Note: the PDK is modified. The flow below ran on ASAP7 with modified .lib files, in which the cells' delays, pin capacitances and power were randomly rescaled. The results are therefore not those of the original ASAP7. The other PDK files (.lef, .gds, wire RC) are unchanged.

### src/rtl/wb_stage.sv
// Write-back stage: pipeline register for EX results, 8-entry register file with
// single commit port, forwarding outputs to EX and bypassed read ports for ID.
module wb_stage #(
    parameter int DATA_W   = 8,
    parameter int ADDR_W   = 3,
    parameter int NUM_REGS = 2 ** ADDR_W
) (
    input  logic              clk,
    input  logic              rst_n,
    input  logic              stall,
    input  logic              flush,
    input  logic              valid_in,
    input  logic              signaltoReg_in,
    input  logic              writeReg_in,
    input  logic [ADDR_W-1:0] rd_in,
    input  logic [DATA_W-1:0] sum_in,
    input  logic [DATA_W-1:0] extensor_in,
    input  logic [ADDR_W-1:0] rs1_addr,
    input  logic [ADDR_W-1:0] rs2_addr,
    output logic [DATA_W-1:0] rs1_data,
    output logic [DATA_W-1:0] rs2_data,
    output logic [ADDR_W-1:0] ex_wb_rd,
    output logic [DATA_W-1:0] forward_data,
    output logic              wb_valid
);

    logic              we_q, we_d;
    logic [ADDR_W-1:0] rd_q, rd_d;
    logic [DATA_W-1:0] data_q, data_d;
    logic [DATA_W-1:0] regs_q [NUM_REGS];
    logic [DATA_W-1:0] regs_d [NUM_REGS];

    // NOTE: every always_comb output gets a default first so no path can infer a latch.
    always_comb begin
        we_d   = we_q;
        rd_d   = rd_q;
        data_d = data_q;
        regs_d = regs_q;

        // The held entry commits on the first non-stalled edge, while the next one loads.
        if (we_q && !stall) begin
            regs_d[rd_q] = data_q;
        end

        if (!stall) begin
            rd_d   = rd_in;
            data_d = signaltoReg_in ? extensor_in : sum_in;
            we_d   = valid_in & writeReg_in & (rd_in != '0);
        end

        // Flush kills the entry even while stalled, dropping any held write.
        if (flush) begin
            we_d = 1'b0;
        end
    end

    // NOTE: the register file is reset along with the pipeline register so every
    // architectural register reads 0 after reset; use <= only in sequential blocks.
    always_ff @(posedge clk or negedge rst_n) begin
        if (!rst_n) begin
            we_q   <= 1'b0;
            rd_q   <= '0;
            data_q <= '0;
            for (int i = 0; i < NUM_REGS; i++) begin
                regs_q[i] <= '0;
            end
        end else begin
            we_q   <= we_d;
            rd_q   <= rd_d;
            data_q <= data_d;
            regs_q <= regs_d;
        end
    end

    always_comb begin
        rs1_data = '0;
        rs2_data = '0;
        if (rs1_addr != '0) begin
            rs1_data = (we_q && rs1_addr == rd_q) ? data_q : regs_q[rs1_addr];
        end
        if (rs2_addr != '0) begin
            rs2_data = (we_q && rs2_addr == rd_q) ? data_q : regs_q[rs2_addr];
        end
    end

    assign wb_valid     = we_q;
    assign ex_wb_rd     = we_q ? rd_q : '0;
    assign forward_data = we_q ? data_q : '0;

endmodule

### config.mk
export PLATFORM = asap7
export DESIGN_NAME = wb_stage
export DESIGN_NICKNAME = d
export VERILOG_FILES = /design/src/rtl/wb_stage.sv
export SDC_FILE = /design/constraint.sdc
export NUM_CORES = 1
export LEC_CHECK = 0
export ABC_AREA = 1
export BC_NLDM_LIB_FILES = /design/modified/asap7sc7p5t_AO_RVT_FF_nldm_211120.lib /design/modified/asap7sc7p5t_INVBUF_RVT_FF_nldm_220122.lib /design/modified/asap7sc7p5t_OA_RVT_FF_nldm_211120.lib /design/modified/asap7sc7p5t_SIMPLE_RVT_FF_nldm_211120.lib /design/modified/asap7sc7p5t_SEQ_RVT_FF_nldm_220123.lib
export BUFFER_PORTS_ARGS = -buffer_cell BUFx3_ASAP7_75t_R
export CORE_ASPECT_RATIO = 1.2
export CORE_MARGIN = 0.75
export CORE_UTILIZATION = 50
export CORNER = BC
export CTS_BUF_LIST = BUFx4_ASAP7_75t_R
export DETAILED_ROUTE_END_ITERATION = 6
export PLACE_DENSITY = 0.85
export RECOVER_POWER = 50
export SLEW_MARGIN = 20
export SYNTH_ARGS = -nofsm -noshare
export SYNTH_HDL_FRONTEND = slang
export SYNTH_SLANG_ARGS = --single-unit
### constraint.sdc
# times in ps, capacitances in fF
create_clock -name clk -period 230 [get_ports clk]
set_clock_uncertainty 20 [all_clocks]
set_input_delay 11.5 -clock clk [delete_from_list [all_inputs] [get_ports clk]]
set_output_delay 11.5 -clock clk [all_outputs]
set_load 1 [all_outputs]
### asap7_excerpts/config.mk
# From asap7/config.mk (excerpt)
# The design's config.mk overrides what is set with ?=.
export DONT_USE_CELLS          = *x1p*_ASAP7* *xp*_ASAP7*
export DONT_USE_CELLS          += SDF* ICG*
export PLACE_DENSITY ?= 0.60
export MIN_ROUTING_LAYER       ?= M2
export MIN_CLK_ROUTING_LAYER   ?= M4
export MAX_ROUTING_LAYER       ?= M7
### asap7_excerpts/tech.lef
# From asap7/lef/asap7_tech_1x_201209.lef (excerpt)
LAYER M1
  TYPE ROUTING ;
  DIRECTION VERTICAL ;
  PITCH 0.036 ;
  WIDTH 0.018 ;
END M1
LAYER M2
  TYPE ROUTING ;
  DIRECTION HORIZONTAL ;
  WIDTH 0.018 ;
  PITCH 0.045 0.036 ;
END M2
LAYER M3
  TYPE ROUTING ;
  DIRECTION VERTICAL ;
  PITCH 0.036 ;
  WIDTH 0.018 ;
END M3
LAYER M4
  TYPE ROUTING ;
  DIRECTION HORIZONTAL ;
  PITCH 0.048 ;
  WIDTH 0.024 ;
END M4
LAYER M5
  TYPE ROUTING ;
  DIRECTION VERTICAL ;
  PITCH 0.048 ;
  WIDTH 0.024 ;
END M5
LAYER M6
  TYPE ROUTING ;
  DIRECTION HORIZONTAL ;
  PITCH 0.064 ;
  WIDTH 0.032 ;
END M6
LAYER M7
  TYPE ROUTING ;
  DIRECTION VERTICAL ;
  PITCH 0.064 ;
  WIDTH 0.032 ;
  TYPE ROUTING ;
  DIRECTION VERTICAL ;
END M7
# From asap7/lef/asap7sc7p5t_28_R_1x_220121a.lef (excerpt)
SITE asap7sc7p5t
  CLASS CORE ;
  SIZE 0.054 BY 0.270 ;
END asap7sc7p5t
### asap7_excerpts/setRC.tcl
# From asap7/setRC.tcl (excerpt)
# Resistance in kohm and capacitance in fF, per um of wire. Final timing uses extracted values instead.
set_layer_rc -layer M2 -resistance 4.62311E-02 -capacitance 1.84542E-01
set_layer_rc -layer M3 -resistance 3.63251E-02 -capacitance 1.53955E-01
set_layer_rc -layer M4 -resistance 2.03083E-02 -capacitance 1.89434E-01
set_layer_rc -layer M5 -resistance 1.93005E-02 -capacitance 1.71593E-01
set_layer_rc -layer M6 -resistance 1.18619E-02 -capacitance 1.76146E-01
set_layer_rc -layer M7 -resistance 1.25311E-02 -capacitance 1.47030E-01
set_wire_rc -signal -resistance 3.23151E-02 -capacitance 1.73323E-01
set_wire_rc -clock -resistance 5.13971E-02 -capacitance 1.44549E-01
### asap7_excerpts/modified/cells.lib
/* modified .lib (not the original values) */
/* An excerpt, not the whole library; the values are the modified ones that the flow read. It holds,
   for a selection of cell families, the type with the most total area after synthesis of run 1. It
   also covers part of the worst setup path after synthesis of run 1. Some of that path's arcs have
   their delay table, with only the index points near the path's slews and loads. Of an arc's
   conditions, only those that set its delay on the path are kept. Further tables are examples, with
   their first few index points only. Units and nominal conditions, the same in each file, are given
   once. Other cells, attributes and tables are omitted. */
/* /design/modified/asap7sc7p5t_AO_RVT_FF_nldm_211120.lib (modified) */
library (asap7sc7p5t_AO_RVT_FF_nldm_211120) {
  delay_model : table_lookup;
  capacitive_load_unit (1,ff);
  leakage_power_unit : "1pW";
  time_unit : "1ps";
  voltage_unit : "1V";
  nom_voltage : 0.77;
  lu_table_template (delay_template_7x7_x1) {
    variable_1 : input_net_transition;
    variable_2 : total_output_net_capacitance;
  }
  cell (AO21x1_ASAP7_75t_R) {
    area : 0.08748;
    leakage_power () {
      value : 44.2882;
    }
    pin (Y) {
      direction : output;
      function : "(A1 * A2) + (B)";
      max_capacitance : 46.08;
      timing () {
        related_pin : "A1";
        timing_sense : positive_unate;
        timing_type : combinational;
        cell_rise (delay_template_7x7_x1) {
          index_1 ("5, 10, 20");
          index_2 ("0.72, 1.44, 2.88");
          values ( \
            "18.8274, 22.3007, 28.5218", \
            "20.168, 23.6469, 29.8598", \
            "22.3876, 25.9301, 32.2091" \
          );
        }
      }
    }
    pin (A1) {
      direction : input;
      capacitance : 0.669609;
    }
    pin (A2) {
      direction : input;
      capacitance : 0.684907;
    }
    pin (B) {
      direction : input;
      capacitance : 0.68522;
    }
  }
}
/* /design/modified/asap7sc7p5t_INVBUF_RVT_FF_nldm_220122.lib (modified) */
library (asap7sc7p5t_INVBUF_RVT_FF_nldm_211120) {
  lu_table_template (delay_template_7x7_x1) {
    variable_1 : input_net_transition;
    variable_2 : total_output_net_capacitance;
  }
  cell (BUFx3_ASAP7_75t_R) {
    area : 0.08748;
    leakage_power () {
      value : 91.3255;
    }
    pin (Y) {
      direction : output;
      function : "A";
      max_capacitance : 92.16;
      timing () {
        related_pin : "A";
        timing_sense : positive_unate;
        timing_type : combinational;
        cell_fall (delay_template_7x7_x1) {
          index_1 ("5, 10, 20, 40");
          index_2 ("5.76, 11.52");
          values ( \
            "17.9873, 23.2168", \
            "19.7403, 24.9719", \
            "23.1036, 28.3492", \
            "28.3712, 33.7199" \
          );
        }
      }
    }
    pin (A) {
      direction : input;
      capacitance : 0.603356;
    }
  }
  cell (INVx1_ASAP7_75t_R) {
    area : 0.04374;
    leakage_power () {
      value : 17.2866;
    }
    pin (Y) {
      direction : output;
      function : "!A";
      max_capacitance : 46.08;
      timing () {
        related_pin : "A";
        timing_sense : negative_unate;
        timing_type : combinational;
        cell_rise (delay_template_7x7_x1) {
          index_1 ("5, 10, 20");
          index_2 ("0.72, 1.44");
          values ( \
            "4.7877, 6.60815", \
            "6.15016, 8.15834", \
            "8.0783, 10.7458" \
          );
        }
      }
    }
    pin (A) {
      direction : input;
      capacitance : 0.663205;
    }
  }
}
/* /design/modified/asap7sc7p5t_OA_RVT_FF_nldm_211120.lib (modified) */
library (asap7sc7p5t_OA_RVT_FF_nldm_211120) {
  lu_table_template (delay_template_7x7_x1) {
    variable_1 : input_net_transition;
    variable_2 : total_output_net_capacitance;
  }
  power_lut_template (power_template_7x7_x1) {
    variable_1 : input_transition_time;
    variable_2 : total_output_net_capacitance;
  }
  cell (OA21x2_ASAP7_75t_R) {
    area : 0.10206;
    pin (Y) {
      direction : output;
      function : "(A1 * B) + (A2 * B)";
      max_capacitance : 92.16;
      timing () {
        related_pin : "B";
        timing_sense : positive_unate;
        timing_type : combinational;
        when : "(A1 * !A2)";
        cell_rise (delay_template_7x7_x1) {
          index_1 ("20, 40");
          index_2 ("1.44, 2.88");
          values ( \
            "22.7179, 25.7728", \
            "26.0556, 29.1901" \
          );
        }
      }
    }
    pin (A1) {
      direction : input;
      capacitance : 0.729661;
    }
    pin (A2) {
      direction : input;
      capacitance : 0.765218;
    }
    pin (B) {
      direction : input;
      capacitance : 0.750859;
    }
  }
  cell (OAI21x1_ASAP7_75t_R) {
    area : 0.11664;
    leakage_power () {
      value : 71.4282;
    }
    pin (Y) {
      direction : output;
      function : "(!A1 * !A2) + (!B)";
      max_capacitance : 46.08;
      internal_power () {
        related_pin : "B";
        when : "(!A1 * A2)";
        rise_power (power_template_7x7_x1) {
          index_1 ("5, 10, 20");
          index_2 ("0.72, 1.44, 2.88");
          values ( \
            "0.475231, 0.48442, 0.4972", \
            "0.464222, 0.469767, 0.481483", \
            "0.464353, 0.468561, 0.472946" \
          );
        }
      }
    }
    pin (A1) {
      direction : input;
      capacitance : 1.46227;
    }
    pin (A2) {
      direction : input;
      capacitance : 1.27313;
    }
    pin (B) {
      direction : input;
      capacitance : 1.62709;
    }
  }
}
/* /design/modified/asap7sc7p5t_SIMPLE_RVT_FF_nldm_211120.lib (modified) */
library (asap7sc7p5t_SIMPLE_RVT_FF_nldm_250407) {
  lu_table_template (delay_template_7x7) {
    variable_1 : input_net_transition;
    variable_2 : total_output_net_capacitance;
  }
  power_lut_template (power_template_7x7) {
    variable_1 : input_transition_time;
    variable_2 : total_output_net_capacitance;
  }
  cell (AND2x4_ASAP7_75t_R) {
    area : 0.1458;
    cell_leakage_power : 133.432;
    leakage_power () {
      value : 133.432;
    }
    pin (Y) {
      direction : output;
      function : "(A * B)";
      max_capacitance : 184.32;
      timing () {
        related_pin : "A";
        timing_sense : positive_unate;
        timing_type : combinational;
        cell_rise (delay_template_7x7) {
          index_1 ("5, 10");
          index_2 ("2.88, 5.76");
          values ( \
            "15.9998, 18.8231", \
            "17.1012, 19.9251" \
          );
        }
      }
    }
    pin (A) {
      direction : input;
      capacitance : 1.26368;
    }
    pin (B) {
      direction : input;
      capacitance : 1.21778;
    }
  }
  cell (NAND2x1_ASAP7_75t_R) {
    area : 0.08748;
    cell_leakage_power : 33.5905;
    leakage_power () {
      value : 33.5905;
    }
    pin (Y) {
      direction : output;
      function : "(!A) + (!B)";
      max_capacitance : 46.08;
      timing () {
        related_pin : "B";
        timing_sense : negative_unate;
        timing_type : combinational;
        cell_rise (delay_template_7x7) {
          index_1 ("10, 20, 40");
          index_2 ("0.72, 1.44");
          values ( \
            "10.3011, 13.0896", \
            "13.261, 16.9488", \
            "17.5952, 22.4268" \
          );
        }
      }
    }
    pin (A) {
      direction : input;
      capacitance : 1.29478;
    }
    pin (B) {
      direction : input;
      capacitance : 1.29666;
    }
  }
  cell (NOR2x1_ASAP7_75t_R) {
    area : 0.08748;
    cell_leakage_power : 22.4777;
    leakage_power () {
      value : 22.4777;
    }
    pin (Y) {
      direction : output;
      function : "(!A * !B)";
      max_capacitance : 46.08;
      timing () {
        related_pin : "A";
        timing_sense : negative_unate;
        timing_type : combinational;
        cell_rise (delay_template_7x7) {
          index_1 ("5, 10, 20");
          index_2 ("0.72, 1.44, 2.88");
          values ( \
            "9.12969, 11.6715, 16.6431", \
            "10.7696, 13.3926, 18.389", \
            "12.8823, 16.0096, 21.5614" \
          );
        }
      }
      internal_power () {
        related_pin : "B";
        rise_power (power_template_7x7) {
          index_1 ("5, 10");
          index_2 ("0.72, 1.44, 2.88");
          values ( \
            "0.874165, 0.894367, 0.910616", \
            "0.851704, 0.868458, 0.890536" \
          );
        }
      }
    }
    pin (A) {
      direction : input;
      capacitance : 1.12212;
    }
    pin (B) {
      direction : input;
      capacitance : 1.13732;
    }
  }
  cell (OR3x1_ASAP7_75t_R) {
    area : 0.08748;
    cell_leakage_power : 64.0699;
    leakage_power () {
      value : 64.0699;
    }
    pin (Y) {
      direction : output;
      function : "(A) + (B) + (C)";
      max_capacitance : 46.08;
    }
    pin (A) {
      direction : input;
      capacitance : 0.719065;
    }
    pin (B) {
      direction : input;
      capacitance : 0.674506;
    }
    pin (C) {
      direction : input;
      capacitance : 0.710895;
    }
  }
  cell (OR5x1_ASAP7_75t_R) {
    area : 0.11664;
    pin (Y) {
      direction : output;
      function : "(A) + (B) + (C) + (D) + (E)";
      max_capacitance : 46.08;
      timing () {
        related_pin : "C";
        timing_sense : positive_unate;
        timing_type : combinational;
        cell_fall (delay_template_7x7) {
          index_1 ("10, 20");
          index_2 ("0.72, 1.44");
          values ( \
            "28.5319, 31.4877", \
            "30.2009, 33.1541" \
          );
        }
      }
    }
    pin (A) {
      direction : input;
      capacitance : 0.624074;
    }
    pin (B) {
      direction : input;
      capacitance : 0.574726;
    }
    pin (C) {
      direction : input;
      capacitance : 0.572521;
    }
    pin (D) {
      direction : input;
      capacitance : 0.572968;
    }
    pin (E) {
      direction : input;
      capacitance : 0.617814;
    }
  }
  cell (TIEHIx1_ASAP7_75t_R) {
    area : 0.04374;
    cell_leakage_power : 0.44972;
    leakage_power () {
      value : 0.44972;
    }
    pin (H) {
      direction : output;
      function : "1";
    }
  }
  cell (XNOR2x2_ASAP7_75t_R) {
    area : 0.16038;
    cell_leakage_power : 89.5317;
    leakage_power () {
      value : 89.5317;
    }
    pin (Y) {
      direction : output;
      function : "(A * B) + (!A * !B)";
      max_capacitance : 92.16;
      timing () {
        related_pin : "A";
        timing_sense : non_unate;
        timing_type : combinational;
        cell_rise (delay_template_7x7) {
          index_1 ("5, 10");
          index_2 ("1.44, 2.88");
          values ( \
            "19.6985, 21.8526", \
            "20.7962, 22.9553" \
          );
        }
      }
    }
    pin (A) {
      direction : input;
      capacitance : 1.16882;
    }
    pin (B) {
      direction : input;
      capacitance : 1.09549;
    }
  }
}
/* /design/modified/asap7sc7p5t_SEQ_RVT_FF_nldm_220123.lib (modified) */
library (asap7sc7p5t_SEQ_RVT_FF_nldm_220123) {
  lu_table_template (delay_template_7x7) {
    variable_1 : input_net_transition;
    variable_2 : total_output_net_capacitance;
  }
  power_lut_template (passive_power_template_7x1) {
    variable_1 : input_transition_time;
  }
  cell (DFFASRHQNx1_ASAP7_75t_R) {
    area : 0.37908;
    leakage_power () {
      value : 112.496;
    }
    pin (QN) {
      direction : output;
      function : "IQN";
      max_capacitance : 46.08;
      timing () {
        related_pin : "CLK";
        timing_sense : non_unate;
        timing_type : rising_edge;
        cell_fall (delay_template_7x7) {
          index_1 ("5, 10");
          index_2 ("1.44, 2.88, 5.76");
          values ( \
            "57.8302, 66.8619, 80.6376", \
            "60.0284, 69.0611, 82.8326" \
          );
        }
      }
    }
    pin (CLK) {
      direction : input;
      capacitance : 0.442774;
      internal_power () {
        when : "(!D * !RESETN * !SETN * !QN)";
        rise_power (passive_power_template_7x1) {
          index_1 ("5, 10");
          values ( \
            "0.37464, 0.369219" \
          );
        }
      }
    }
    pin (D) {
      direction : input;
      capacitance : 0.548618;
    }
    pin (RESETN) {
      direction : input;
      capacitance : 0.70656;
    }
    pin (SETN) {
      direction : input;
      capacitance : 1.02472;
    }
    ff (IQN,IQNN) {
      clear : "!SETN";
      clocked_on : "CLK";
      next_state : "!D";
      preset : "!RESETN";
    }
  }
}
Results with the modified .lib:
# == Use of the excerpt's cells after synthesis of run 1 ==
# synth_cell_usage
cell,n,total_area_um2
DFFASRHQNx1,76,28.810
OAI21x1,129,15.047
NOR2x1,152,13.297
NAND2x1,64,5.599
OA21x2,48,4.899
INVx1,45,1.968
BUFx3,21,1.837
OR3x1,19,1.662
AND2x4,8,1.166
AO21x1,12,1.050
OR5x1,6,0.700
XNOR2x2,4,0.642
TIEHIx1,1,0.044
other types (17),72,8.194
all cells,657,84.914

# == Slew, load and delay along the worst setup path after synthesis of run 1 ==
# No wires, ideal clock.
# synth_path_start
path_type,reg2reg
launch_clk_at_ps,0.0
# synth_arcs
cell,arc,edge_in_out,input_slew_ps,output_load_fF,arc_delay_ps
DFFASRHQNx1,CLK -> QN,rise -> fall,0.0,4.07,70.3
BUFx6f,A -> Y,fall -> fall,46.4,8.63,27.3
OR5x1,C -> Y,fall -> fall,13.2,0.60,28.6
BUFx3,A -> Y,fall -> fall,9.9,8.38,22.1
BUFx3,A -> Y,fall -> fall,18.5,8.71,25.3
NAND2x1,B -> Y,fall -> rise,19.2,0.75,13.2
OA21x2,B -> Y,rise -> rise,23.3,0.55,21.4
# synth_capture
arrival_ps,208.2
required_time_ps,188.8
path_slack_ps,-19.3

Results with the modified .lib:
==> impl_metrics.py, run 1 <==
metrics = {
    "grt": {
        "grtUsageTotal_pct": 14.77,
        "grt_max_degree": 45,
        "gr-total-overflow": 0,
        "first_global_vias": 6947,
        "grt_pass1_wl_mm": 3.827,
    },
    "placement": {
        "gp_congestion": 0.5684,
        "placedCellCount": 905,
        "numPortBuffers": 59,
        "dp_slack_ps": -16.51,
        "dp_hpwl_mm": 1.414,
    },
    "drt": {
        "postRouteAntennaNets": 0,
        "routed_via_density": 7.397,
        "wl_per_cell_um": 2.581,
        "drt-total-wl_mm": 2.692,
        "vias": 7715,
        "drtIter0Drc": 130,
        "dr.pass1.iters": 4,
        "drc": 0,
    },
    "critical_path": {
        "end_kind": "output port",
        "cp-start-kind": "flop",
        "crit_type": "reg -> out",
        "cp_max_fo": 5,
        "cp.arrival_ps": 275,
        "critical_path_required_ps": 199,
    },
    "floorplanning": {
        "coreArea_sq_um": 166.8,
        "initial_core_util_pct": 50.91,
        "die_h_um": 15.78,
        "io_pins": 60,
        "dieArea_sq_um": 211.3,
        "num_rows": 52,
        "die_w_um": 13.40,
    },
    "final_layout": {
        "layout.cells.non_filler": 1043,
        "area_growth_syn_to_layout_pct": 35.44,
        "finalNetCount": 966,
        "final_cell_mix": "140 x NOR2x1, 129 x OAI21x1, 109 x BUFx3",
        "final_common_cell": "NOR2x1",
        "post-route-util_pct": 68.95,
        "antennaDiodeCount": 0,
        "drive_gt1_share_pct": 45.47,
    },
    "sta": {
        "period_share_pct": 133.1,
        "final_max_slew_viol_count": 0,
        "period_minus_slack_ps": 306.2,
        "slew_headroom_pct": 51.11,
        "grt_setup_unrepaired": "true",
        "tightest_slew_ps": 156.5,
        "hold_viol": 0,
        "setup_viol": 92,
        "worst_slack_ps": -76.17,
        "timing.fmax_ghz": 3.266,
        "tns_ps": -3769,
    },
    "power": {
        "p_leak_uw": 0.04516,
        "p_total_uw": 2265,
        "power_density_mw_per_mm2": 19700,
        "ir_drop_mv": 4.587,
    },
    "synthesis": {
        "synthXorXnorAreaFrac_pct": 0.9615,
        "ys_types": 30,
        "synth.avg_cell_area_sq_um": 0.1292,
        "yosys.area.top_type": "DFFASRHQNx1",
        "netlist_area_sq_um": 84.91,
        "synth_fa_ha_area_share_pct": 0,
        "synth_comb_area_leader": "simple AND/OR/NAND/NOR gates",
        "synth_compound_area_share_pct": 26.24,
        "synth-simple-area-share_pct": 29.09,
        "ys.warnings.count": 1,
        "synth_cells": 657,
        "synth_top_area_share_pct": 33.93,
        "synth.area.top_cells": "DFFASRHQNx1 34%, OAI21x1 18%, NOR2x1 16%",
        "ys_seq_area_share_pct": 33.93,
        "ys_seq_elements": 76,
    },
    "job": {
        "max-cap-violations": 0,
    },
    "run_status": {
        "status": "finished, violations left",
        "violations": "setup timing",
    },
    "clock_network": {
        "cts_root_buf": "BUFx4",
        "clk_pin_slew_worst_paths_ps": 20,
        "clock-sinks": 76,
        "cts_buffers": 9,
        "cts_tree": "done",
        "htree_levels": 3,
        "cts_buffer_depth": 2,
        "clkLatencyLatePin_ps": 52,
    },
    "worst_hold_path": {
        "worstHoldPathType": "in -> reg",
    },
}
## timing repair
| action | 4_1_cts | 5_1_grt |
|---|---|---|
| cloned | 5 | 0 |
| setup buffers | 28 | 8 |
| hold buffers | 85 | 0 |
| pin swaps | 12 | 19 |
| endpoints found under the hold margin | 88 | 0 |
| gates resized for setup | 96 | 22 |
| endpoints found under the setup margin | 90 | 95 |
## synthesized netlist by cell type
cell and n:
BUFx2 19, AND5x2 2, XNOR2x1 1, BUFx3 21
INVx2 3, XNOR2x2 4, OR2x2 1, BUFx4f 4
OAI21x1 129, NOR2x2 2, AO21x1 12, AND2x4 8
DFFASRHQNx1 76, OR4x1 2, AOI21x1 1, BUFx6f 11
OR3x1 19, AND2x2 10, OA21x2 48, AND3x1 1
NOR2x1 152, BUFx12f 2, NAND2x2 1, OR5x1 6
INVx3 3, OAI22x1 8, INVx4 1, TIEHIx1 1
NAND2x1 64, INVx1 45
## area by class of cell
class	count	area, sq um
clock buffer	10	1.021
clock inverter	6	0.4666
fill	540	51.79
inverter	52	2.537
multi-input combinational	471	52.11
sequential	76	28.81
tap	104	3.033
tie	76	3.324
timing repair buffer	248	23.71
## worst max-delay path: stages (launching register included)
cell and delay, ps:
DFFASRHQNx1 62, BUFx3 23, XNOR2x2 28, NOR2x2 13
NAND2x2 17, BUFx6f 22, OAI21x1 12, INVx1 10
AND2x4 18, BUFx6f 13
## logic make-up (layout without fill, tap and decap cells)
kind of cell    after synthesis  count (layout)
xor+xnor                      5               5
simple gates                268             268
buf+inv                     109             316
compound gates              198             198
other cells                   1              76
flops                        76              76
## registers in the layout, indices dropped and copies added, names as in the netlist
signal / count
rd_q: 3
wb_valid: 1
data_q: 8
regs_q: 64
## worst paths after layout
check / to / startpoint / slack, ps / cells after the start
worst max-delay path: rs1_data[5] / rd_q[0] / -76 / 9
max in group asynchronous: regs_q[32] / rst_n / 132 / 6
worst max register to register: regs_q[16] / rd_q[1] / -46 / 9
worst min-delay path: wb_valid / writeReg_in / 4 / 6
min in group asynchronous: regs_q[27] / rst_n / 16 / 6
worst min register to register: regs_q[62] / regs_q[62] / 46 / 1
## where the power goes
group,leakage (uW),internal [uW],switching (uW)
registers,0.00544,737,266
clock network,0.000706,125,183
logic,0.0390,526,429
total,0.0452,1390,878
## through the flow
stage / area [sq um] / hold slack [ps]
after CTS: 114.0 / 1.111
after global routing: 115.0 / 3.016
after floorplan: 90.10 / -32.67
after detailed placement: 98.37 / -0.8522
final: 115.0 / 4.173
after global placement: 98.37 / -1.607
## metal layers
metal / global-route usage, % / wire (um) / up-vias
M6: 0 / 0 / 0
M3: 33.26 / 1424 / 919
M4: 4.280 / 401 / 123
M5: 5.067 / 145 / 0
M1: - / - / 2594
M2: 28.92 / 720 / 4079
M7: 0 / 0 / -
(Power assumes the default switching activity.)
==> inputs of run 2 (changes only) <==
--- a/config.mk
+++ b/config.mk
@@ -10,12 +10,13 @@
 export BUFFER_PORTS_ARGS = -buffer_cell BUFx3_ASAP7_75t_R
 export CORE_ASPECT_RATIO = 1.2
 export CORE_MARGIN = 0.75
-export CORE_UTILIZATION = 50
+export CORE_UTILIZATION = 56
 export CORNER = BC
 export CTS_BUF_LIST = BUFx4_ASAP7_75t_R
 export DETAILED_ROUTE_END_ITERATION = 6
-export PLACE_DENSITY = 0.85
+export PLACE_DENSITY = 0.92
 export RECOVER_POWER = 50
+export SETUP_SLACK_MARGIN = 40.0
 export SLEW_MARGIN = 20
 export SYNTH_ARGS = -nofsm -noshare
 export SYNTH_HDL_FRONTEND = slang
Results with the modified .lib:
==> impl_metrics.py, run 2 (synthesis results as in run 1) <==
metrics = {
    "final_layout": {
        "layout.cells.non_filler": 1043,
        "final_common_cell": "NOR2x1",
        "stdcell_area_sq_um": 115.2,
        "drive_gt1_share_pct": 45.08,
        "largest_reg_flops": 64,
        "largest_register": "regs_q",
        "seq_area_sq_um": 28.81,
        "reg_top3": "regs_q (64), data_q (8), rd_q (3)",
        "multi_input_area_sq_um": 51.64,
        "fill_cells": 366,
        "finalNetCount": 972,
        "final_cell_mix": "147 x NOR2x1, 129 x OAI21x1, 105 x BUFx3",
        "area_growth_syn_to_layout_pct": 35.66,
        "antennaDiodeCount": 0,
    },
    "power": {
        "p_leak_uw": 0.04530,
        "p_total_uw": 2323,
        "power_density_mw_per_mm2": 20170,
        "ir_drop_mv": 6.091,
    },
    "job": {
        "max-cap-violations": 0,
    },
    "run_status": {
        "status": "finished, violations left",
        "violations": "setup timing",
    },
    "drt": {
        "vias": 8876,
        "wl_per_cell_um": 3.372,
        "drtIter0Drc": 243,
        "routed_via_density": 8.510,
        "drc": 0,
        "dr.pass1.iters": 4,
        "postRouteAntennaNets": 0,
        "drt-total-wl_mm": 3.517,
    },
    "clock_network": {
        "clk_pin_slew_worst_paths_ps": 21,
        "cts_root_buf": "BUFx4",
        "htree_levels": 3,
        "cts_buffers": 9,
        "clock-sinks": 76,
        "cts_buffer_depth": 2,
        "cts_tree": "done",
        "clkLatencyLatePin_ps": 53,
    },
    "sta": {
        "worst_slack_ps": -79.40,
        "setup_viol": 92,
        "period_minus_slack_ps": 309.4,
        "hold_viol": 0,
        "tns_ps": -3963,
        "final_max_slew_viol_count": 0,
        "tightest_slew_ps": 117.0,
        "grt_setup_unrepaired": "true",
        "timing.fmax_ghz": 3.232,
        "period_share_pct": 134.5,
        "slew_headroom_pct": 63.44,
    },
    "placement": {
        "placed_area_sq_um": 98.11,
        "placedCellCount": 896,
        "numPortBuffers": 59,
        "dp_hpwl_mm": 1.428,
        "gp_congestion": 0.5794,
    },
    "critical_path": {
        "cp.arrival_ps": 278,
        "cp-start-kind": "flop",
        "worstSetupStartpoint": "rd_q[0]",
        "r2r_slack_ps": -46,
        "crit_type": "reg -> out",
        "reg2reg_to": "regs_q[38]",
        "rr_startpoint": "rd_q[0]",
        "end_kind": "output port",
        "cp-endpoint": "rs1_data[2]",
        "critical_path_required_ps": 199,
        "worst-r2r-cell-count": 8,
        "cp_max_fo": 8,
    },
    "grt": {
        "gr-total-overflow": 0,
        "first_global_vias": 7259,
        "grt_max_degree": 77,
        "grtUsageTotal_pct": 18.18,
        "grt_pass1_wl_mm": 4.255,
    },
    "floorplanning": {
        "io_pins": 60,
        "num_rows": 49,
        "die_w_um": 12.74,
        "dieArea_sq_um": 190.9,
        "coreArea_sq_um": 148.6,
        "die_h_um": 14.99,
        "initial_core_util_pct": 57.14,
    },
    "worst_hold_path": {
        "worstHoldPathType": "in -> async",
    },
}
run 2: changes by cell type in the layout (fill, tap and decap cells not counted):
cell,delta
BUFx12f,-1
BUFx2,+2
BUFx3,-4
BUFx6f,+9
INVx1,-1
INVx2,+1
INVx3,+2
INVx4,-2
NAND2x1,+1
NAND2x2,-1
NOR2x1,+7
NOR2x2,-7
run 2: metal layers:
layer | GRT usage (%) | routed length (um) | share of wire, %
M2 | 35.27 | 801 | 23
M3 | 41.08 | 1797 | 51
M4 | 5.633 | 636 | 18
M5 | 5.951 | 272 | 7.7
M6 | 0 | 3 | 0.085
M7 | 0 | 5 | 0.14
run 2: repair_timing:
action,in CTS,in global routing
resized for setup,77,40
cloned,1,1
endpoints found under the hold margin,88,41
setup buffers,28,11
hold buffers,84,4
endpoints found under the setup margin,93,102
pin swaps,7,11
run 2: cell type report:
type / count / area share, %
clock buffer: 10 / 0.8860
clock inverter: 6 / 0.3164
inverter: 52 / 2.278
multi-input combinational: 471 / 44.83
sequential: 76 / 25.01
tap: 98 / 2.481
tie: 76 / 2.886
timing repair buffer: 254 / 21.31
run 2: report_power, final:
part           leakage (uW)  internal, uW  total (uW)  switching (uW)
logic                0.0392           533        1010             474
clock network      0.000645           120         303             183
registers           0.00544           737        1010             276
total                0.0453          1390        2320             933
run 2: worst min path at each step:
stage	start	endpoint	slack [ps]	cells after the start
final	rst_n	regs_q[0]	5	7
after global routing	stall	wb_valid	5	5
after CTS	stall	wb_valid	1	5
after detailed placement	rd_in[2]	rd_q[2]	10	2
after global placement	rd_in[1]	rd_q[1]	10	2
after floorplan	rst_n	data_q[0]	-33	0
run 2: worst max-delay path: stages (launching register included):
cell	delay, ps
DFFASRHQNx1	71
BUFx3	23
XNOR2x2	22
NOR2x2	14
NAND2x2	21
BUFx6f	23
OAI21x1	11
INVx1	11
AND2x4	17
BUFx6f	12
run 2: stage by stage:
step	util, %	hold slack, ps	worst slack [ps]
6_report	77.52	5.107	-79.40
5_1_grt	77.52	5.400	-83.53
4_1_cts	75.32	1.344	-61.66
3_5_place_dp	66.02	10.29	-14.83
3_3_place_gp	66.02	9.753	-9.991
2_1_floorplan	-	-32.67	-5.942
==> inputs of run 3 (changes only) <==
--- a/config.mk
+++ b/config.mk
@@ -10,13 +10,14 @@
 export BUFFER_PORTS_ARGS = -buffer_cell BUFx3_ASAP7_75t_R
 export CORE_ASPECT_RATIO = 1.2
 export CORE_MARGIN = 0.75
-export CORE_UTILIZATION = 56
+export CORE_UTILIZATION = 60
 export CORNER = BC
 export CTS_BUF_LIST = BUFx4_ASAP7_75t_R
 export DETAILED_ROUTE_END_ITERATION = 6
-export PLACE_DENSITY = 0.92
+export PLACE_DENSITY = 0.94
 export RECOVER_POWER = 50
 export SETUP_SLACK_MARGIN = 40.0
+export SKIP_LAST_GASP = 1
 export SLEW_MARGIN = 20
 export SYNTH_ARGS = -nofsm -noshare
 export SYNTH_HDL_FRONTEND = slang
==> constraint.sdc (replaced) <==
# times in ps, capacitances in fF
create_clock -name clk -period 310 [get_ports clk]
set_clock_uncertainty 20 [all_clocks]
set_input_delay 15.5 -clock clk [delete_from_list [all_inputs] [get_ports clk]]
set_output_delay 15.5 -clock clk [all_outputs]
set_load 1 [all_outputs]
Results with the modified .lib:
==> impl_metrics.py, run 3 (synthesis results as in run 1) <==
metrics = {
    "run_status": {
        "status": "finished, violations left",
        "violations": "setup timing",
    },
    "power": {
        "power.switching_uw": 614.2,
        "p_leak_uw": 0.03746,
        "comb_power_share_pct": 40.0,
        "p_clk_share_pct": 14.1,
        "p_total_uw": 1580,
        "ir_drop_mv": 5.122,
        "intPower_uw": 965.8,
        "pwr-share-seq_pct": 45.9,
        "switching_share_pct": 38.87,
        "power_density_mw_per_mm2": 15190,
    },
    "critical_path": {
        "crit_buf_inv": 4,
        "cp_cell_sequence": "BUFx3 > BUFx6f > XNOR2x2 > OR4x2 > OAI21x1 > INVx1 > AND2x2 > BUFx3",
        "worst-r2r-cell-count": 8,
        "crit_family": "flip-flops",
        "crit_type": "reg -> out",
        "end_kind": "output port",
        "cp.arrival_ps": 288,
        "cp-start-kind": "flop",
        "cp_max_fo": 8,
        "crit_top_cell": "BUFx3",
        "slowest_delay_ps": 68,
        "path_depth": 8,
        "critical_path_required_ps": 275,
        "critical_path.slowest_cell": "DFFASRHQNx1",
    },
    "floorplanning": {
        "die_h_um": 14.53,
        "io_pins": 60,
        "coreArea_sq_um": 140.0,
        "die_w_um": 12.36,
        "dieArea_sq_um": 179.6,
        "num_rows": 48,
        "initial_core_util_pct": 60.67,
    },
    "drt": {
        "postRouteAntennaNets": 0,
        "wl_per_cell_um": 2.722,
        "dr.pass1.iters": 4,
        "drt-total-wl_mm": 2.668,
        "drtIter0Drc": 206,
        "routed_via_density": 7.874,
        "drc": 0,
        "vias": 7717,
    },
    "sta": {
        "setup_viol": 16,
        "slew_headroom_pct": 57.45,
        "tightest_slew_ps": 136.2,
        "hold_viol": 0,
        "period_share_pct": 104.5,
        "worst_slack_ps": -13.96,
        "period_minus_slack_ps": 324.0,
        "grt_setup_unrepaired": "true",
        "final_max_slew_viol_count": 0,
        "timing.fmax_ghz": 3.087,
    },
    "clock_network": {
        "cts_buffer_depth": 2,
        "clk_pin_slew_worst_paths_ps": 21,
        "clock-sinks": 76,
        "cts_buffers": 9,
        "cts_tree": "done",
        "cts_root_buf": "BUFx4",
        "clkLatencyLatePin_ps": 53,
        "htree_levels": 3,
    },
    "grt": {
        "grt_max_degree": 77,
        "grtUsageTotal_pct": 16.04,
        "grt_pass1_wl_mm": 3.564,
        "gr-total-overflow": 0,
        "first_global_vias": 6579,
    },
    "final_layout": {
        "drive_gt1_share_pct": 34.39,
        "area_growth_syn_to_layout_pct": 22.48,
        "final_common_cell": "NOR2x1",
        "reg_top3": "regs_q (64), data_q (8), rd_q (3)",
        "largest_reg_flops": 64,
        "final_cell_mix": "151 x NOR2x1, 129 x OAI21x1, 87 x BUFx2",
        "largest_register": "regs_q",
        "finalNetCount": 911,
        "stdcell_area_sq_um": 104.0,
        "layout.cells.non_filler": 980,
        "antennaDiodeCount": 0,
    },
    "placement": {
        "numPortBuffers": 59,
        "dp_slack_ps": 26.34,
        "placedCellCount": 846,
        "gp_congestion": 0.5836,
        "dp_hpwl_mm": 1.324,
        "placed_area_sq_um": 91.85,
    },
    "worst_hold_path": {
        "min_delay_path_depth": 6,
        "worstHoldPathType": "in -> reg",
    },
    "job": {
        "max-cap-violations": 0,
    },
}
run 3: cell types whose count changed in the layout (fill, tap and decap cells not counted), sizes merged:
cell / delta
BUF: -62
INV: +1
run 3: power by group through the flow:
stage	Clock (uW)	Combinational (uW)	Sequential [uW]
after floorplan	0	479	707
after detailed placement	0	546	727
after global placement	0	536	722
after CTS	213	592	714
after global routing	226	647	729
final	222	632	725
run 3: repair_timing:
| action | 4_1_cts | 5_1_grt |
|---|---|---|
| endpoints found under the hold margin | 88 | 40 |
| cloned | 0 | 1 |
| endpoints found under the setup margin | 64 | 51 |
| setup buffers | 11 | 22 |
| resized for setup | 19 | 11 |
| pin swaps | 14 | 13 |
| hold buffers | 77 | 5 |
run 3: path summary, 6_finish.rpt:
path                                 from           to  slack (ps)
max                               rd_q[0]  rs2_data[0]         -14
min                        extensor_in[2]    data_q[2]           4
max reg2reg                       rd_q[0]   regs_q[38]          33
min reg2reg                    regs_q[63]   regs_q[63]          48
max in group asynchronous           rst_n   regs_q[30]         112
min in group asynchronous           rst_n   regs_q[57]           6
run 3: tightest hold or removal path, delay by kind of cell:
family	cells	cell delay (ps)
buffers and inverters	4	46
AOI/OAI and AO/OA	2	35
run 3: area by class of cell:
type / instances / area, sq um
inverters: 52 / 2.449
multi-input cells: 471 / 48.29
clock buffers: 9 / 0.9185
well taps: 96 / 2.799
tie cells: 76 / 3.324
repair buffers: 193 / 16.90
clock inverters: 7 / 0.5103
fillers: 443 / 35.97
flip-flops and latches: 76 / 28.81
run 3: routing by layer:
layer | vias up | global-route usage [%] | wire (um)
M6 | 0 | 0 | 0
M4 | 150 | 4.139 | 491
M2 | 3932 | 34.14 | 644
M1 | 2486 | - | -
M3 | 1147 | 35.00 | 1416
M7 | - | 0 | 0
M5 | 2 | 4.545 | 116
run 3: metrics by stage:
stage	hold WS, ps	utilization (%)	setup TNS, ps
3_3_place_gp	13.43	65.63	0
6_report	4.322	74.30	-141.1
4_1_cts	0.6265	71.85	0
2_1_floorplan	-28.67	-	0
3_5_place_dp	13.77	65.63	0
5_1_grt	5.348	74.30	-179.0
